`config.mk`:
```
export PLATFORM = asap7
export DESIGN_NAME = alu_cmd_sequencer
export DESIGN_NICKNAME = d
export VERILOG_FILES = /design/src/rtl/alu_cmd_sequencer_pkg.sv /design/src/rtl/alu_cmd_fifo.sv /design/src/rtl/alu_cmd_sequencer.sv
export SDC_FILE = /design/constraint.sdc
export NUM_CORES = 1
export LEC_CHECK = 0
export BUFFER_PORTS_ARGS = -buffer_cell BUFx2_ASAP7_75t_R
export CAP_MARGIN = 20
export CORE_MARGIN = 0.5
export CORE_UTILIZATION = 45
export CORNER = BC
export CTS_CLUSTER_DIAMETER = 10
export DETAILED_ROUTE_END_ITERATION = 10
export GPL_TIMING_DRIVEN = 0
export MAX_ROUTING_LAYER = M5
export PLACE_DENSITY = 0.68
export SLEW_MARGIN = 10
export SYNTH_ARGS = -nofsm -noshare
export SYNTH_HDL_FRONTEND = slang
export SYNTH_SLANG_ARGS = --single-unit
```
`constraint.sdc`:
```
# times in ps, capacitances in fF
create_clock -name clock -period 157 [get_ports clock]
set_clock_uncertainty 20 [all_clocks]
set_input_delay 23.55 -clock clock [delete_from_list [all_inputs] [get_ports clock]]
set_output_delay 23.55 -clock clock [all_outputs]
set_load 5 [all_outputs]
```
`src/rtl/alu_cmd_sequencer_pkg.sv`:
```
// Shared widths, FSM encoding and command packing for the ALU command sequencer.
package alu_cmd_sequencer_pkg;

  localparam int OPND_W = 4;
  localparam int RES_W  = 5;
  localparam int SEL_W  = 3;
  localparam int CMD_W  = 2 * OPND_W + SEL_W;

  typedef enum logic [1:0] {
    ST_IDLE  = 2'd0,
    ST_ISSUE = 2'd1,
    ST_DONE  = 2'd2
  } state_t;

  function automatic logic [CMD_W-1:0] pack_cmd(
    input logic [OPND_W-1:0] a,
    input logic [OPND_W-1:0] b,
    input logic [SEL_W-1:0]  sel
  );
    return {a, b, sel};
  endfunction

endpackage

```
`src/rtl/alu_cmd_fifo.sv`:
```
// Command FIFO: power-of-two depth, wrapping pointers, occupancy count.
module alu_cmd_fifo
  import alu_cmd_sequencer_pkg::*;
#(
  parameter int DEPTH = 4,
  parameter int WIDTH = CMD_W
) (
  input  logic                       clock,
  input  logic                       reset_n,
  input  logic                       push,
  input  logic                       pop,
  input  logic [WIDTH-1:0]           din,
  output logic [WIDTH-1:0]           dout,
  output logic                       full,
  output logic                       empty,
  output logic [$clog2(DEPTH):0]     count
);

  localparam int PTR_W = $clog2(DEPTH);
  localparam int CNT_W = PTR_W + 1;

  logic [WIDTH-1:0] r_mem [DEPTH];
  logic [PTR_W-1:0] r_wr_ptr;
  logic [PTR_W-1:0] r_rd_ptr;
  logic [CNT_W-1:0] r_count;
  logic             w_push_ok;
  logic             w_pop_ok;

  assign w_push_ok = push && !full;
  assign w_pop_ok  = pop && !empty;
  assign full      = (r_count == CNT_W'(DEPTH));
  assign empty     = (r_count == '0);
  assign count     = r_count;
  assign dout      = r_mem[r_rd_ptr];

  // Storage, pointers and occupancy; simultaneous push and pop leave count as is.
  always_ff @(posedge clock or negedge reset_n) begin
    if (!reset_n) begin
      r_wr_ptr <= '0;
      r_rd_ptr <= '0;
      r_count  <= '0;
      for (int i = 0; i < DEPTH; i++) begin
        r_mem[i] <= '0;
      end
    end else begin
      if (w_push_ok) begin
        r_mem[r_wr_ptr] <= din;
        r_wr_ptr        <= r_wr_ptr + PTR_W'(1);
      end
      if (w_pop_ok) begin
        r_rd_ptr <= r_rd_ptr + PTR_W'(1);
      end
      case ({w_push_ok, w_pop_ok})
        2'b10:   r_count <= r_count + CNT_W'(1);
        2'b01:   r_count <= r_count - CNT_W'(1);
        default: r_count <= r_count;
      endcase
    end
  end

endmodule

```
`src/rtl/alu_cmd_sequencer.sv`:
```
// Queues ALU commands, issues them one at a time to an external combinational
// ALU and holds each result until the consumer takes it.
module alu_cmd_sequencer
  import alu_cmd_sequencer_pkg::*;
#(
  parameter int DEPTH = 4
) (
  input  logic              clock,
  input  logic              reset_n,
  input  logic              in_valid,
  output logic              in_ready,
  input  logic [OPND_W-1:0] in_a,
  input  logic [OPND_W-1:0] in_b,
  input  logic [SEL_W-1:0]  in_sel,
  output logic [OPND_W-1:0] alu_a,
  output logic [OPND_W-1:0] alu_b,
  output logic [SEL_W-1:0]  alu_sel,
  input  logic [RES_W-1:0]  alu_out,
  output logic              out_valid,
  input  logic              out_ready,
  output logic [RES_W-1:0]  out_result,
  output logic [SEL_W-1:0]  out_sel,
  output logic              busy
);

  state_t                   r_state;
  state_t                   w_next;
  logic [OPND_W-1:0]        r_a;
  logic [OPND_W-1:0]        r_b;
  logic [SEL_W-1:0]         r_sel;
  logic [RES_W-1:0]         r_result;
  logic [SEL_W-1:0]         r_out_sel;
  logic                     w_pop;
  logic                     w_capture;
  logic                     w_full;
  logic                     w_empty;
  logic [CMD_W-1:0]         w_fifo_dout;
  logic [$clog2(DEPTH):0]   w_count;

  alu_cmd_fifo #(
    .DEPTH (DEPTH),
    .WIDTH (CMD_W)
  ) u_fifo (
    .clock   (clock),
    .reset_n (reset_n),
    .push    (in_valid),
    .pop     (w_pop),
    .din     (pack_cmd(in_a, in_b, in_sel)),
    .dout    (w_fifo_dout),
    .full    (w_full),
    .empty   (w_empty),
    .count   (w_count)
  );

  assign in_ready   = !w_full;
  assign alu_a      = r_a;
  assign alu_b      = r_b;
  assign alu_sel    = r_sel;
  assign out_result = r_result;
  assign out_sel    = r_out_sel;
  assign out_valid  = (r_state == ST_DONE);
  assign busy       = (r_state != ST_IDLE) || (w_count != '0);

  // FSM state register.
  always_ff @(posedge clock or negedge reset_n) begin
    if (!reset_n) begin
      r_state <= ST_IDLE;
    end else begin
      r_state <= w_next;
    end
  end

  // Next state; a DONE handshake with work queued goes straight back to ISSUE.
  always_comb begin
    w_next    = r_state;
    w_pop     = 1'b0;
    w_capture = 1'b0;
    case (r_state)
      ST_IDLE: begin
        if (!w_empty) begin
          w_pop  = 1'b1;
          w_next = ST_ISSUE;
        end else begin
          w_next = ST_IDLE;
        end
      end
      ST_ISSUE: begin
        w_capture = 1'b1;
        w_next    = ST_DONE;
      end
      ST_DONE: begin
        if (out_ready) begin
          if (!w_empty) begin
            w_pop  = 1'b1;
            w_next = ST_ISSUE;
          end else begin
            w_next = ST_IDLE;
          end
        end else begin
          w_next = ST_DONE;
        end
      end
      default: w_next = ST_IDLE;
    endcase
  end

  // Operand registers load only on a pop; result is captured at the end of ISSUE.
  always_ff @(posedge clock or negedge reset_n) begin
    if (!reset_n) begin
      r_a       <= '0;
      r_b       <= '0;
      r_sel     <= '0;
      r_result  <= '0;
      r_out_sel <= '0;
    end else begin
      if (w_pop) begin
        {r_a, r_b, r_sel} <= w_fifo_dout;
      end
      if (w_capture) begin
        r_result  <= alu_out;
        r_out_sel <= r_sel;
      end
    end
  end

endmodule
```
-- Word-level counts from Yosys, hierarchy flattened
Index checks and enable logic that the tools add are counted.
- register bits after elaboration: 72
- latch bits: 0
- bits in writable memories: 0
- bits in read-only memories: 0
- output and inout port bits: 22
- word-level logic and storage cells: 52
- memories kept: 0
- add/sub/neg operators: 4
- multiply operators: 0
- div/mod/pow operators: 0
- order comparisons: 3
- eq/ne operators: 5
- shift-type cells: 0
- mux-type cells: 14
- bitwise gates (word level): 2
- reductions and logical operators: 11
- operators with widths (cell ; count):
    $bwmux W44 ; 1
    $mux W11 ; 3
    $bmux W11 S2 ; 1
    $demux W11 S2 ; 1
    $ge A3 B3 Y1 const B ; 2
    $not A2 Y3 ; 2
    $pmux W2 S3 ; 1
    $pmux W3 S2 ; 1
    $add A2 B1 Y2 const B ; 2
    $eq A2 B1 Y1 const B ; 2
    $eq A2 B2 Y1 const B ; 2
    $mux W1 ; 4
    $reduce_bool A2 Y1 ; 2
    $add A3 B1 Y3 const B ; 1
    $eq A3 B3 Y1 const B ; 1
    $logic_and A1 B1 Y1 ; 3
    $logic_not A3 Y1 ; 1
    $lt A3 B1 Y1 const B ; 1
    $reduce_bool A3 Y1 ; 1
    $sub A3 B1 Y3 const B ; 1
    $logic_not A1 Y1 ; 2
    $logic_not A2 Y1 ; 1
    $mux W2 ; 1
    $pmux W1 S2 ; 1
    $logic_or A1 B1 Y1 ; 1

-- Depth between registers and ports, before layout
Gate-level depths: netlist of run 1.
- depth in word-level cells: 7
- mapped depth: 7

-- Hierarchy
Synthesis of run 1 repeated with hierarchy kept, for this count alone.
- cell total of the unflattened synthesis: 371
- area total of the unflattened synthesis: 53.961 um^2
- modules (own cells, without submodules) (module ; instances ; cells each ; area an instance (um^2) ; seq. area each (um^2)):
    alu_cmd_fifo ; 1 ; 274 ; 39.643 ; 19.333
    alu_cmd_sequencer ; 1 ; 97 ; 14.318 ; 7.961

-- Least setup slack after synthesis of run 1
OpenSTA, ideal clock, no wires.
- kind: flip-flop to flip-flop
- start point: reg u_fifo.r_count[2], in the netlist u_fifo.count[2]
- end point: reg u_fifo.r_rd_ptr[1]
- library setup time: 14.7 ps
- data arrival time: 147.4 ps
- setup slack: -25.1 ps
- stages on the path, launching flop included: 6
- path buffers: 1
- cells stage by stage: DFFASRHQNx1 INVx2 OAI21x1 BUFx4f NOR2x1 XNOR2x2
- longest elaborated chain between the ends: 5
- elaborated cells on any way between the ends: 6
- classes of those cells: mux (3); reduce/logical (3)
- ends and longest elaborated chain (what ; line ; source):
    start: declaration ; alu_cmd_fifo.sv:25 ; logic [CNT_W-1:0] r_count;
    start signal: assignment ; alu_cmd_fifo.sv:54 ; 2'b10: r_count <= r_count + CNT_W'(1);
    start signal: assignment ; alu_cmd_fifo.sv:55 ; 2'b01: r_count <= r_count - CNT_W'(1);
    start signal: assignment ; alu_cmd_fifo.sv:56 ; default: r_count <= r_count;
    $logic_not A3 Y1 (*) ; alu_cmd_fifo.sv:32 ; assign empty = (r_count == '0);
    $mux W1 ; alu_cmd_sequencer.sv:80, alu_cmd_sequencer.sv:93 ;
    $mux W1 ; alu_cmd_sequencer.sv:92 ; if (out_ready) begin
    $pmux W1 S2 ; alu_cmd_sequencer.sv:78 ; case (r_state)
    $logic_and A1 B1 Y1 (*) ; alu_cmd_fifo.sv:30 ; assign w_pop_ok = pop && !empty;
    end signal: assignment ; alu_cmd_fifo.sv:51 ; r_rd_ptr <= r_rd_ptr + PTR_W'(1);
    end: declaration ; alu_cmd_fifo.sv:24 ; logic [PTR_W-1:0] r_rd_ptr;
Every way passes the cells marked *; elsewhere a longest branch is shown, timed or not.
A chain may end at the register's enable or synchronous reset.

-- Worst setup path after layout of run 1
- start point: reg r_state[1]
- end point: out busy
- longest elaborated chain between the ends: 2
- ends and longest elaborated chain (what ; line ; source):
    start: declaration ; alu_cmd_sequencer.sv:26 ; state_t r_state;
    start signal: assignment ; alu_cmd_sequencer.sv:69 ; r_state <= w_next;
    $reduce_bool A2 Y1 ; alu_cmd_sequencer.sv:62 ; assign busy = (r_state != ST_IDLE) || (w_count != '0);
    $logic_or A1 B1 Y1 ; alu_cmd_sequencer.sv:62 ;
    end: declaration ; alu_cmd_sequencer.sv:23 ; output logic busy
No other way between the ends.

==> results.py, run 1 <==
metrics = {
    "setup_path": {
        "crit_slowest_cell": "DFFASRHQNx1",
        "end_kind": "primary output",
        "worstPathRequired_ps": 113,
        "r2r_slack_ps": -39,
        "cp-start-kind": "register",
        "max_stage_delay_ps": 47,
        "crit_path_frequent_cell": "BUFx6f",
        "worstPathArrival_ps": 154,
        "critPathMaxFanout": 2,
        "crit_chain": "BUFx6f -> AND4x1 -> INVx2 -> BUFx6f",
        "worst-setup-path-type": "reg -> out",
    },
    "clocking": {
        "root_buffer": "BUFx4",
        "path_clk_slew_ps": 17,
        "clk-insertion-delay-late_ps": 47,
        "cts_htree_levels": 3,
        "cts_tree": "built",
        "cts_made_buffers": 9,
        "cts.sinks": 72,
        "clockBufferDepth": 2,
    },
    "power": {
        "p_leak_nw": 39.5,
        "p_int_mw": 3.02,
        "comb_power_share_pct": 58.5,
        "finalPower_mw": 4.78,
        "seq_power_share_pct": 30.1,
        "power_density_nw_per_um2": 64600,
        "peakVddDrop_v": 0.0242,
        "p_sw_mw": 1.75,
        "p_clk_share_pct": 11.4,
        "p_sw_share_pct": 36.7,
    },
    "timing": {
        "setup_viol": 84,
        "relSlewSlack_pct": 86.1,
        "whs_ps": 1.96,
        "min_period_ps": 198,
        "finalCritPeriodShare_pct": 126,
        "fmax_ghz": 5.06,
        "drv_slew": 0,
        "finalWorstSetupSlack_ps": -40.5,
        "rsz0062_at_grt": "true",
        "hold_viol_final": 0,
        "worst_pin_slew_ps": 44.6,
    },
    "floorplan": {
        "dieWidth_um": 11.8,
        "start_util_pct": 46.4,
        "dieArea_um2": 139,
        "fp.dieH_um": 11.8,
        "io_pins": 42,
        "core_area_um2": 113,
        "rows": 39,
    },
    "global_route": {
        "grt_overflow": 0,
        "track_usage_pct": 13.8,
        "grt_pass1_vias": 3725,
        "grt_pass1_wl_mm": 1.81,
        "grt_max_degree": 73,
    },
    "flow_run": {
        "cap_violations": 0,
    },
    "final_layout": {
        "num-fill-cells": 603,
        "final_common_cell": "BUFx2",
        "final_cells": 667,
        "nNetsFinal": 605,
        "layout-drive-gt1-share_pct": 44.7,
        "multi_input_area_um2": 21.2,
        "final_cell_mix": "76 x BUFx2, 72 x DFFASRHQNx1, 72 x TIEHIx1, 58 x INVx1, 57 x BUFx3",
        "diodes": 0,
        "regArea_um2": 27.3,
        "area_growth_pct": 41.7,
    },
    "route": {
        "routed_wl_mm": 1.16,
        "first_pass_iters": 2,
        "drc": 0,
        "vias": 4113,
        "antenna_left": 0,
        "drt-initial-drc-count": 84,
        "wire_per_inst_um": 1.74,
        "vias_per_cell": 6.17,
    },
    "status": {
        "violations": "negative setup slack",
        "status": "finished with violations",
    },
    "synthesis": {
        "synth_area_um2": 52.2,
        "syn_inst": 365,
        "ys_seq_elements": 72,
        "yosysSeqAreaShare_pct": 52.3,
        "avgSynthCellArea_um2": 0.143,
        "synth_cell_types": 25,
        "yosysWarningCount": 1,
    },
    "placement": {
        "dpl_worst_slack_ps": -39.5,
        "place_congestion": 0.592,
        "dpl.hpwl_um": 702,
        "port_buffers": 41,
        "placed_cells": 555,
    },
    "min_path": {
        "hold_path_class": "in -> async",
    },
}
==> layer usage <==
metal | vias to the layer above | wire length, µm | global-route usage (%)
M7 | - | 0 | -
M6 | 0 | 0 | -
M5 | 0 | 25 | 3.29
M4 | 34 | 113 | 2.05
M3 | 240 | 590 | 21.8
M2 | 2290 | 432 | 24.9
M1 | 1549 | - | -
==> worst paths after layout <==
| kind | startpoint | endpoint | depth (start not counted) |
|---|---|---|---|
| max | r_state[1] | busy | 4 |
| min | reset_n | u_fifo.r_mem[23] | 5 |
| max reg2reg | u_fifo.count[0] | u_fifo.r_mem[19] | 6 |
| min reg2reg | u_fifo.r_mem[28] | u_fifo.r_mem[28] | 1 |
| max in group asynchronous | reset_n | alu_a[1] | 7 |
| min in group clock | alu_out[4] | out_result[4] | 5 |
==> area by class of cell <==
type,count,area share [%]
tap,78,3.08
timing repair buffer,141,17.1
inverter,64,3.90
clock inverter,1,0.0986
buffer,19,3.51
tie,72,4.26
sequential,72,36.9
multi-input combinational,206,28.6
clock buffer,14,2.52
==> registers in the layout, summed over array words and instances (netlist names) <==
name             cells
u_fifo.r_mem        44
out_result           5
alu_a                4
alu_b                4
alu_sel              3
out_sel              3
u_fifo.count         3
r_state              2
u_fifo.r_rd_ptr      2
u_fifo.r_wr_ptr      2
==> synth_stat cells <==
cell type / count / area, µm²
BUFx12f: 1 / 0.262
OA21x2: 19 / 1.94
INVx1: 63 / 2.76
NAND2x1: 30 / 2.62
OR3x1: 12 / 1.05
AND4x1: 1 / 0.102
AND3x1: 27 / 2.36
OR4x1: 1 / 0.102
OR2x2: 2 / 0.175
AOI21x1: 1 / 0.117
AO32x1: 1 / 0.117
BUFx4f: 3 / 0.350
AO21x1: 50 / 4.37
NOR2x1: 23 / 2.01
TIEHIx1: 1 / 0.0437
OA211x2: 27 / 3.15
INVx2: 1 / 0.0583
DFFASRHQNx1: 72 / 27.3
BUFx2: 9 / 0.656
AND2x2: 3 / 0.262
OAI21x1: 1 / 0.117
XNOR2x2: 7 / 1.12
NAND2x2: 1 / 0.146
BUFx3: 5 / 0.437
BUFx6f: 4 / 0.583
==> repair_timing <==
action / in CTS / in global routing
gates cloned: 6 / 1
pin swaps: 18 / 9
hold endpoints to repair: 51 / 43
resized for setup: 57 / 24
setup buffers: 29 / 10
endpoints found under the setup margin: 85 / 94
hold buffers: 47 / 5
==> critical path, delay by kind of cell, from the launching register on <==
family | cells | cell delay, ps
simple gates | 1 | 25
buf+inv | 3 | 35
flops | 1 | 47
==> power groups by stage <==
stage	sequential, mW	combinational [mW]	clock (mW)
4_1_cts	1.42	2.66	0.547
2_1_floorplan	1.42	1.90	0
3_5_place_dp	1.45	2.22	0
6_report	1.44	2.80	0.542
5_1_grt	1.46	2.89	0.569
3_3_place_gp	1.44	2.20	0
==> kinds of logic (layout without fill, tap and decap cells) <==
family	after synthesis	in the layout	share of synthesized area (%)
AOI/OAI and AO/OA	99	99	18.8
xor gates and xnor gates	7	7	2.15
buffers and inverters	86	239	9.77
DFF	72	72	52.3
other	1	72	0.0838
and+or+nand+nor	100	100	16.9
==> per-stage QoR <==
stage	TNS (ps)	util [%]	instance area [µm²]
after detailed placement	-1802	54.5	61.3
after global placement	-1680	54.5	61.3
after global routing	-2465	65.7	74.0
after CTS	-1955	63.1	71.1
after floorplan	-1091	-	56.1
final	-2100	65.7	74.0
Power figures use the tool's default switching activity.
==> inputs of run 2 (changes only) <==
--- a/config.mk
+++ b/config.mk
@@ -14,7 +14,7 @@
 export DETAILED_ROUTE_END_ITERATION = 10
 export GPL_TIMING_DRIVEN = 0
 export MAX_ROUTING_LAYER = M5
-export PLACE_DENSITY = 0.68
+export PLACE_DENSITY = 0.65
 export SLEW_MARGIN = 10
 export SYNTH_ARGS = -nofsm -noshare
 export SYNTH_HDL_FRONTEND = slang
==> constraint.sdc (replaced) <==
# times in ps, capacitances in fF
create_clock -name clock -period 200 [get_ports clock]
set_clock_uncertainty 20 [all_clocks]
set_input_delay 30 -clock clock [delete_from_list [all_inputs] [get_ports clock]]
set_output_delay 30 -clock clock [all_outputs]
set_load 5 [all_outputs]
==> results.py, run 2 (synthesis gave the netlist of run 1 again) <==
metrics = {
    "final_layout": {
        "final_cells": 630,
        "nNetsFinal": 567,
        "final_common_cell": "BUFx2",
        "layout-drive-gt1-share_pct": 36.2,
        "area_growth_pct": 30.6,
        "largest_register_ffs": 44,
        "design_area_um2": 68.2,
        "diodes": 0,
        "final_cell_mix": "89 x BUFx2, 72 x DFFASRHQNx1, 72 x TIEHIx1, 62 x INVx1, 50 x AO21x1",
        "top_register": "u_fifo.r_mem",
        "final_util_pct": 60.6,
    },
    "timing": {
        "finalCritPeriodShare_pct": 102,
        "finalWorstSetupSlack_ps": -4.98,
        "setup_viol": 2,
        "worst_pin_slew_ps": 69.7,
        "whs_ps": 3.52,
        "fmax_ghz": 4.88,
        "min_period_ps": 205,
        "drv_slew": 0,
        "relSlewSlack_pct": 78.2,
        "rsz0062_at_grt": "true",
        "fin_tns_setup_ps": -7.73,
        "hold_viol_final": 0,
    },
    "setup_path": {
        "worstPathRequired_ps": 150,
        "worst-path-stages": 4,
        "end_kind": "primary output",
        "critPathMaxFanout": 2,
        "worst-setup-path-type": "reg -> out",
        "critPathTopFamily": "flip-flops",
        "path_buf_inv": 2,
        "worstPathArrival_ps": 155,
        "crit_chain": "AND2x4 -> AND4x1 -> INVx1 -> BUFx3",
        "ff2ff_path_depth": 6,
        "cp-start-kind": "register",
        "max_stage_delay_ps": 46,
        "crit_slowest_cell": "DFFASRHQNx1",
    },
    "power": {
        "peakVddDrop_v": 0.0178,
        "power_density_nw_per_um2": 49600,
        "p_leak_nw": 33.5,
    },
    "floorplan": {
        "fp.dieH_um": 11.8,
        "io_pins": 42,
        "dieWidth_um": 11.8,
        "rows": 39,
        "start_util_pct": 46.4,
        "dieArea_um2": 139,
        "core_area_um2": 113,
    },
    "route": {
        "vias": 3863,
        "drt-initial-drc-count": 103,
        "wire_per_inst_um": 1.72,
        "routed_wl_mm": 1.08,
        "antenna_left": 0,
        "vias_per_cell": 6.13,
        "first_pass_iters": 4,
        "drc": 0,
    },
    "global_route": {
        "grt_pass1_vias": 3479,
        "grt_pass1_wl_mm": 1.71,
        "grt_overflow": 0,
        "track_usage_pct": 13.0,
        "grt_max_degree": 73,
    },
    "placement": {
        "placed_cell_area_um2": 60.6,
        "dpl.hpwl_um": 691,
        "placed_cells": 555,
        "port_buffers": 41,
        "place_congestion": 0.585,
    },
    "flow_run": {
        "cap_violations": 0,
    },
    "min_path": {
        "min_delay_path_depth": 4,
        "hold_path_class": "in -> reg",
    },
    "clocking": {
        "root_buffer": "BUFx4",
        "cts_made_buffers": 9,
        "cts.sinks": 72,
        "clockBufferDepth": 2,
        "cts_htree_levels": 3,
        "path_clk_slew_ps": 17,
        "cts_tree": "built",
        "clk-insertion-delay-late_ps": 46,
    },
    "status": {
        "violations": "negative setup slack",
        "status": "finished with violations",
    },
}
==> run 2: layout make-up <==
| class | instances | area, µm² |
|---|---|---|
| multi-input cells | 206 | 19.9 |
| flip-flops and latches | 72 | 27.3 |
| plain buffers | 22 | 2.70 |
| clock buffers | 13 | 1.79 |
| well taps | 78 | 2.27 |
| inverters | 64 | 2.83 |
| fillers | 634 | 44.4 |
| clock inverters | 3 | 0.233 |
| tie cells | 72 | 3.15 |
| repair buffers | 100 | 8.02 |
==> run 2: through the flow <==
| step | setup WS [ps] | power (mW) |
|---|---|---|
| after global placement | 2.08 | 2.81 |
| after floorplan | 17.9 | 2.56 |
| after detailed placement | 1.53 | 2.83 |
| after global routing | -10.8 | 3.49 |
| after CTS | -5.23 | 3.38 |
| final | -4.98 | 3.38 |
==> run 2: layer usage <==
| metal | GRT usage, % | wire, µm | vias to the layer above |
|---|---|---|---|
| M1 | - | - | 1474 |
| M5 | 3.26 | 28 | 0 |
| M6 | - | 0 | 0 |
| M4 | 1.61 | 93 | 28 |
| M7 | - | 0 | - |
| M3 | 18.8 | 515 | 222 |
| M2 | 25.9 | 445 | 2139 |
==> run 2: final timing paths <==
check / start / to / slack [ps]
max reg2reg: u_fifo.count[0] / u_fifo.r_mem[18] / 5
max in group asynchronous: reset_n / alu_b[0] / 107
min in group asynchronous: reset_n / u_fifo.r_mem[0] / 8
min reg2reg: u_fifo.r_mem[28] / u_fifo.r_mem[28] / 21
min: in_a[2] / u_fifo.r_mem[9] / 4
max: u_fifo.count[1] / busy / -5
==> run 2: power by group <==
part	leakage, nW	switching [mW]	internal [mW]
Combinational	23.4	0.912	0.939
Clock	1.69	0.195	0.238
Sequential	8.38	0.153	0.945
==> run 2: worst min-delay path: stages <==
cell    delay (ps)
BUFx2           10
BUFx2           12
BUFx2           15
AO21x1          16
==> run 2: repair_timing <==
| item | in CTS | in global routing |
|---|---|---|
| cloned | 0 | 1 |
| endpoints found under the setup margin | 7 | 44 |
| setup buffers | 11 | 0 |
| gates resized for setup | 20 | 5 |
| hold endpoints to repair | 50 | 21 |
| hold buffers | 41 | 5 |
| pin swaps | 8 | 5 |
==> inputs of run 3 (changes only) <==
--- a/config.mk
+++ b/config.mk
@@ -15,6 +15,7 @@
 export GPL_TIMING_DRIVEN = 0
 export MAX_ROUTING_LAYER = M5
 export PLACE_DENSITY = 0.65
+export RECOVER_POWER = 100
 export SLEW_MARGIN = 10
 export SYNTH_ARGS = -nofsm -noshare
 export SYNTH_HDL_FRONTEND = slang
==> results.py, run 3 (synthesis gave the netlist of run 1 again) <==
metrics = {
    "final_layout": {
        "design_area_um2": 67.3,
        "final_cell_mix": "100 x BUFx2, 72 x DFFASRHQNx1, 72 x TIEHIx1, 63 x INVx1, 50 x AO21x1",
        "top_register": "u_fifo.r_mem",
        "diodes": 0,
        "multi_input_area_um2": 19.9,
        "num-fill-cells": 641,
        "largest_register_ffs": 44,
        "final_common_cell": "BUFx2",
        "regArea_um2": 27.3,
        "area_growth_pct": 29.0,
        "layout-drive-gt1-share_pct": 36.1,
        "final_util_pct": 59.8,
        "nNetsFinal": 567,
    },
    "status": {
        "violations": "negative setup slack",
        "status": "finished with violations",
    },
    "route": {
        "drc": 0,
        "vias": 3854,
        "drt-initial-drc-count": 91,
        "m2_length_um": 442,
        "m4_length_um": 98,
        "routed_wl_mm": 1.08,
        "wire_per_inst_um": 1.72,
        "wl_m3_um": 512,
        "first_pass_iters": 4,
        "antenna_left": 0,
        "vias_per_cell": 6.12,
    },
    "timing": {
        "drv_slew": 0,
        "relSlewSlack_pct": 66.6,
        "min_period_ps": 205,
        "worst_pin_slew_ps": 107,
        "hold_viol_final": 0,
        "finalWorstSetupSlack_ps": -4.70,
        "setup_viol": 18,
        "rsz0062_at_grt": "true",
        "finalCritPeriodShare_pct": 102,
        "fmax_ghz": 4.89,
    },
    "global_route": {
        "m3_usage_pct": 18.8,
        "grt_pass1_wl_mm": 1.71,
        "grtUsagem2_pct": 25.9,
        "grtUsagem4_pct": 1.61,
        "grt_max_degree": 73,
        "grt_pass1_vias": 3479,
        "top_usage_layer": "M2",
        "track_usage_pct": 13.0,
        "grt_overflow": 0,
    },
    "floorplan": {
        "fp.dieH_um": 11.8,
        "io_pins": 42,
        "dieWidth_um": 11.8,
        "rows": 39,
        "start_util_pct": 46.4,
        "dieArea_um2": 139,
        "core_area_um2": 113,
    },
    "min_path": {
        "min_delay_path_depth": 4,
        "hold_path_class": "in -> reg",
    },
    "setup_path": {
        "worstPathArrival_ps": 155,
        "end_kind": "primary output",
        "ff2ff_path_depth": 6,
        "crit_slowest_cell": "DFFASRHQNx1",
        "crit_chain": "AND2x4 -> AND4x1 -> INVx1 -> BUFx3",
        "critPathMaxFanout": 2,
        "worst-setup-path-type": "reg -> out",
        "max_stage_delay_ps": 46,
        "worstPathRequired_ps": 150,
        "cp-start-kind": "register",
    },
    "clocking": {
        "path_clk_slew_ps": 17,
        "cts_htree_levels": 3,
        "clk-insertion-delay-late_ps": 46,
        "cts.sinks": 72,
        "root_buffer": "BUFx4",
        "cts_made_buffers": 9,
        "cts_tree": "built",
        "clockBufferDepth": 2,
    },
    "power": {
        "peakVddDrop_v": 0.0170,
        "power_density_nw_per_um2": 49600,
        "p_leak_nw": 32.4,
    },
    "placement": {
        "place_congestion": 0.585,
        "placed_cell_area_um2": 60.6,
        "port_buffers": 41,
        "dpl.hpwl_um": 691,
    },
    "flow_run": {
        "cap_violations": 0,
    },
}
[run 3: cell types whose count changed in the layout (fill, tap and decap cells not counted)]
cell	before	now
INVx2	2	1
BUFx6f	11	7
BUFx3	15	11
BUFx16f	1	0
BUFx4f	4	3
BUFx2	89	100
BUFx12f	2	1
INVx1	62	63
[run 3: final timing paths]
| path | from | end | slack (ps) |
|---|---|---|---|
| setup / recovery | u_fifo.count[1] | busy | -5 |
| min in group asynchronous | reset_n | u_fifo.r_wr_ptr[0] | 17 |
| hold reg to reg | u_fifo.r_mem[28] | u_fifo.r_mem[28] | 21 |
| max in group asynchronous | reset_n | alu_b[0] | 55 |
| setup reg to reg | r_state[1] | u_fifo.r_rd_ptr[1] | -4 |
| hold / removal | in_a[2] | u_fifo.r_mem[9] | 4 |
[run 3: worst max-delay path, delay by kind of cell (launching register included)]
kind          cells  cell delay [ps]
flops             1               46
simple gates      2               39
buf+inv           2               22
[run 3: through the flow]
stage,setup slack (ps),cells,hold WS [ps],power [mW],TNS (ps)
final,-4.70,630,3.64,3.34,-37.7
after global routing,-10.8,630,2.13,3.45,-183
after CTS,-5.23,623,0.0214,3.38,-26.4
after detailed placement,1.53,555,21.0,2.83,0
after global placement,2.08,555,20.6,2.81,0
after floorplan,17.9,436,-6.90,2.56,0
[run 3: area by class of cell]
cell class                 count  area share, %
inverter                      64           4.18
buffer                        22           3.57
clock inverter                 3          0.346
timing repair buffer         100           11.1
sequential                    72           40.5
clock buffer                  13           2.66
multi-input combinational    206           29.5
tie                           72           4.68
tap                           78           3.38
[run 3: power by group]
part	internal, mW	switching [mW]	total [mW]	leakage (nW)
clock network	0.238	0.195	0.434	1.69
logic	0.906	0.903	1.81	22.4
registers	0.945	0.151	1.10	8.38
[run 3: layer usage]
| layer | part of all wire [%] | vias to the layer above |
|---|---|---|
| M2 | 41 | 2142 |
| M3 | 47 | 207 |
| M6 | 0 | 0 |
| M4 | 9.1 | 31 |
| M5 | 2.6 | 0 |
| M7 | 0 | - |
| M1 | - | 1474 |
[run 3: repair_timing]
item	in CTS	in global routing
pin swaps	8	5
setup buffers	11	0
endpoints found under the setup margin	7	44
resized for setup	20	5
gates cloned	0	1
hold endpoints to repair	50	21
hold buffers	41	5
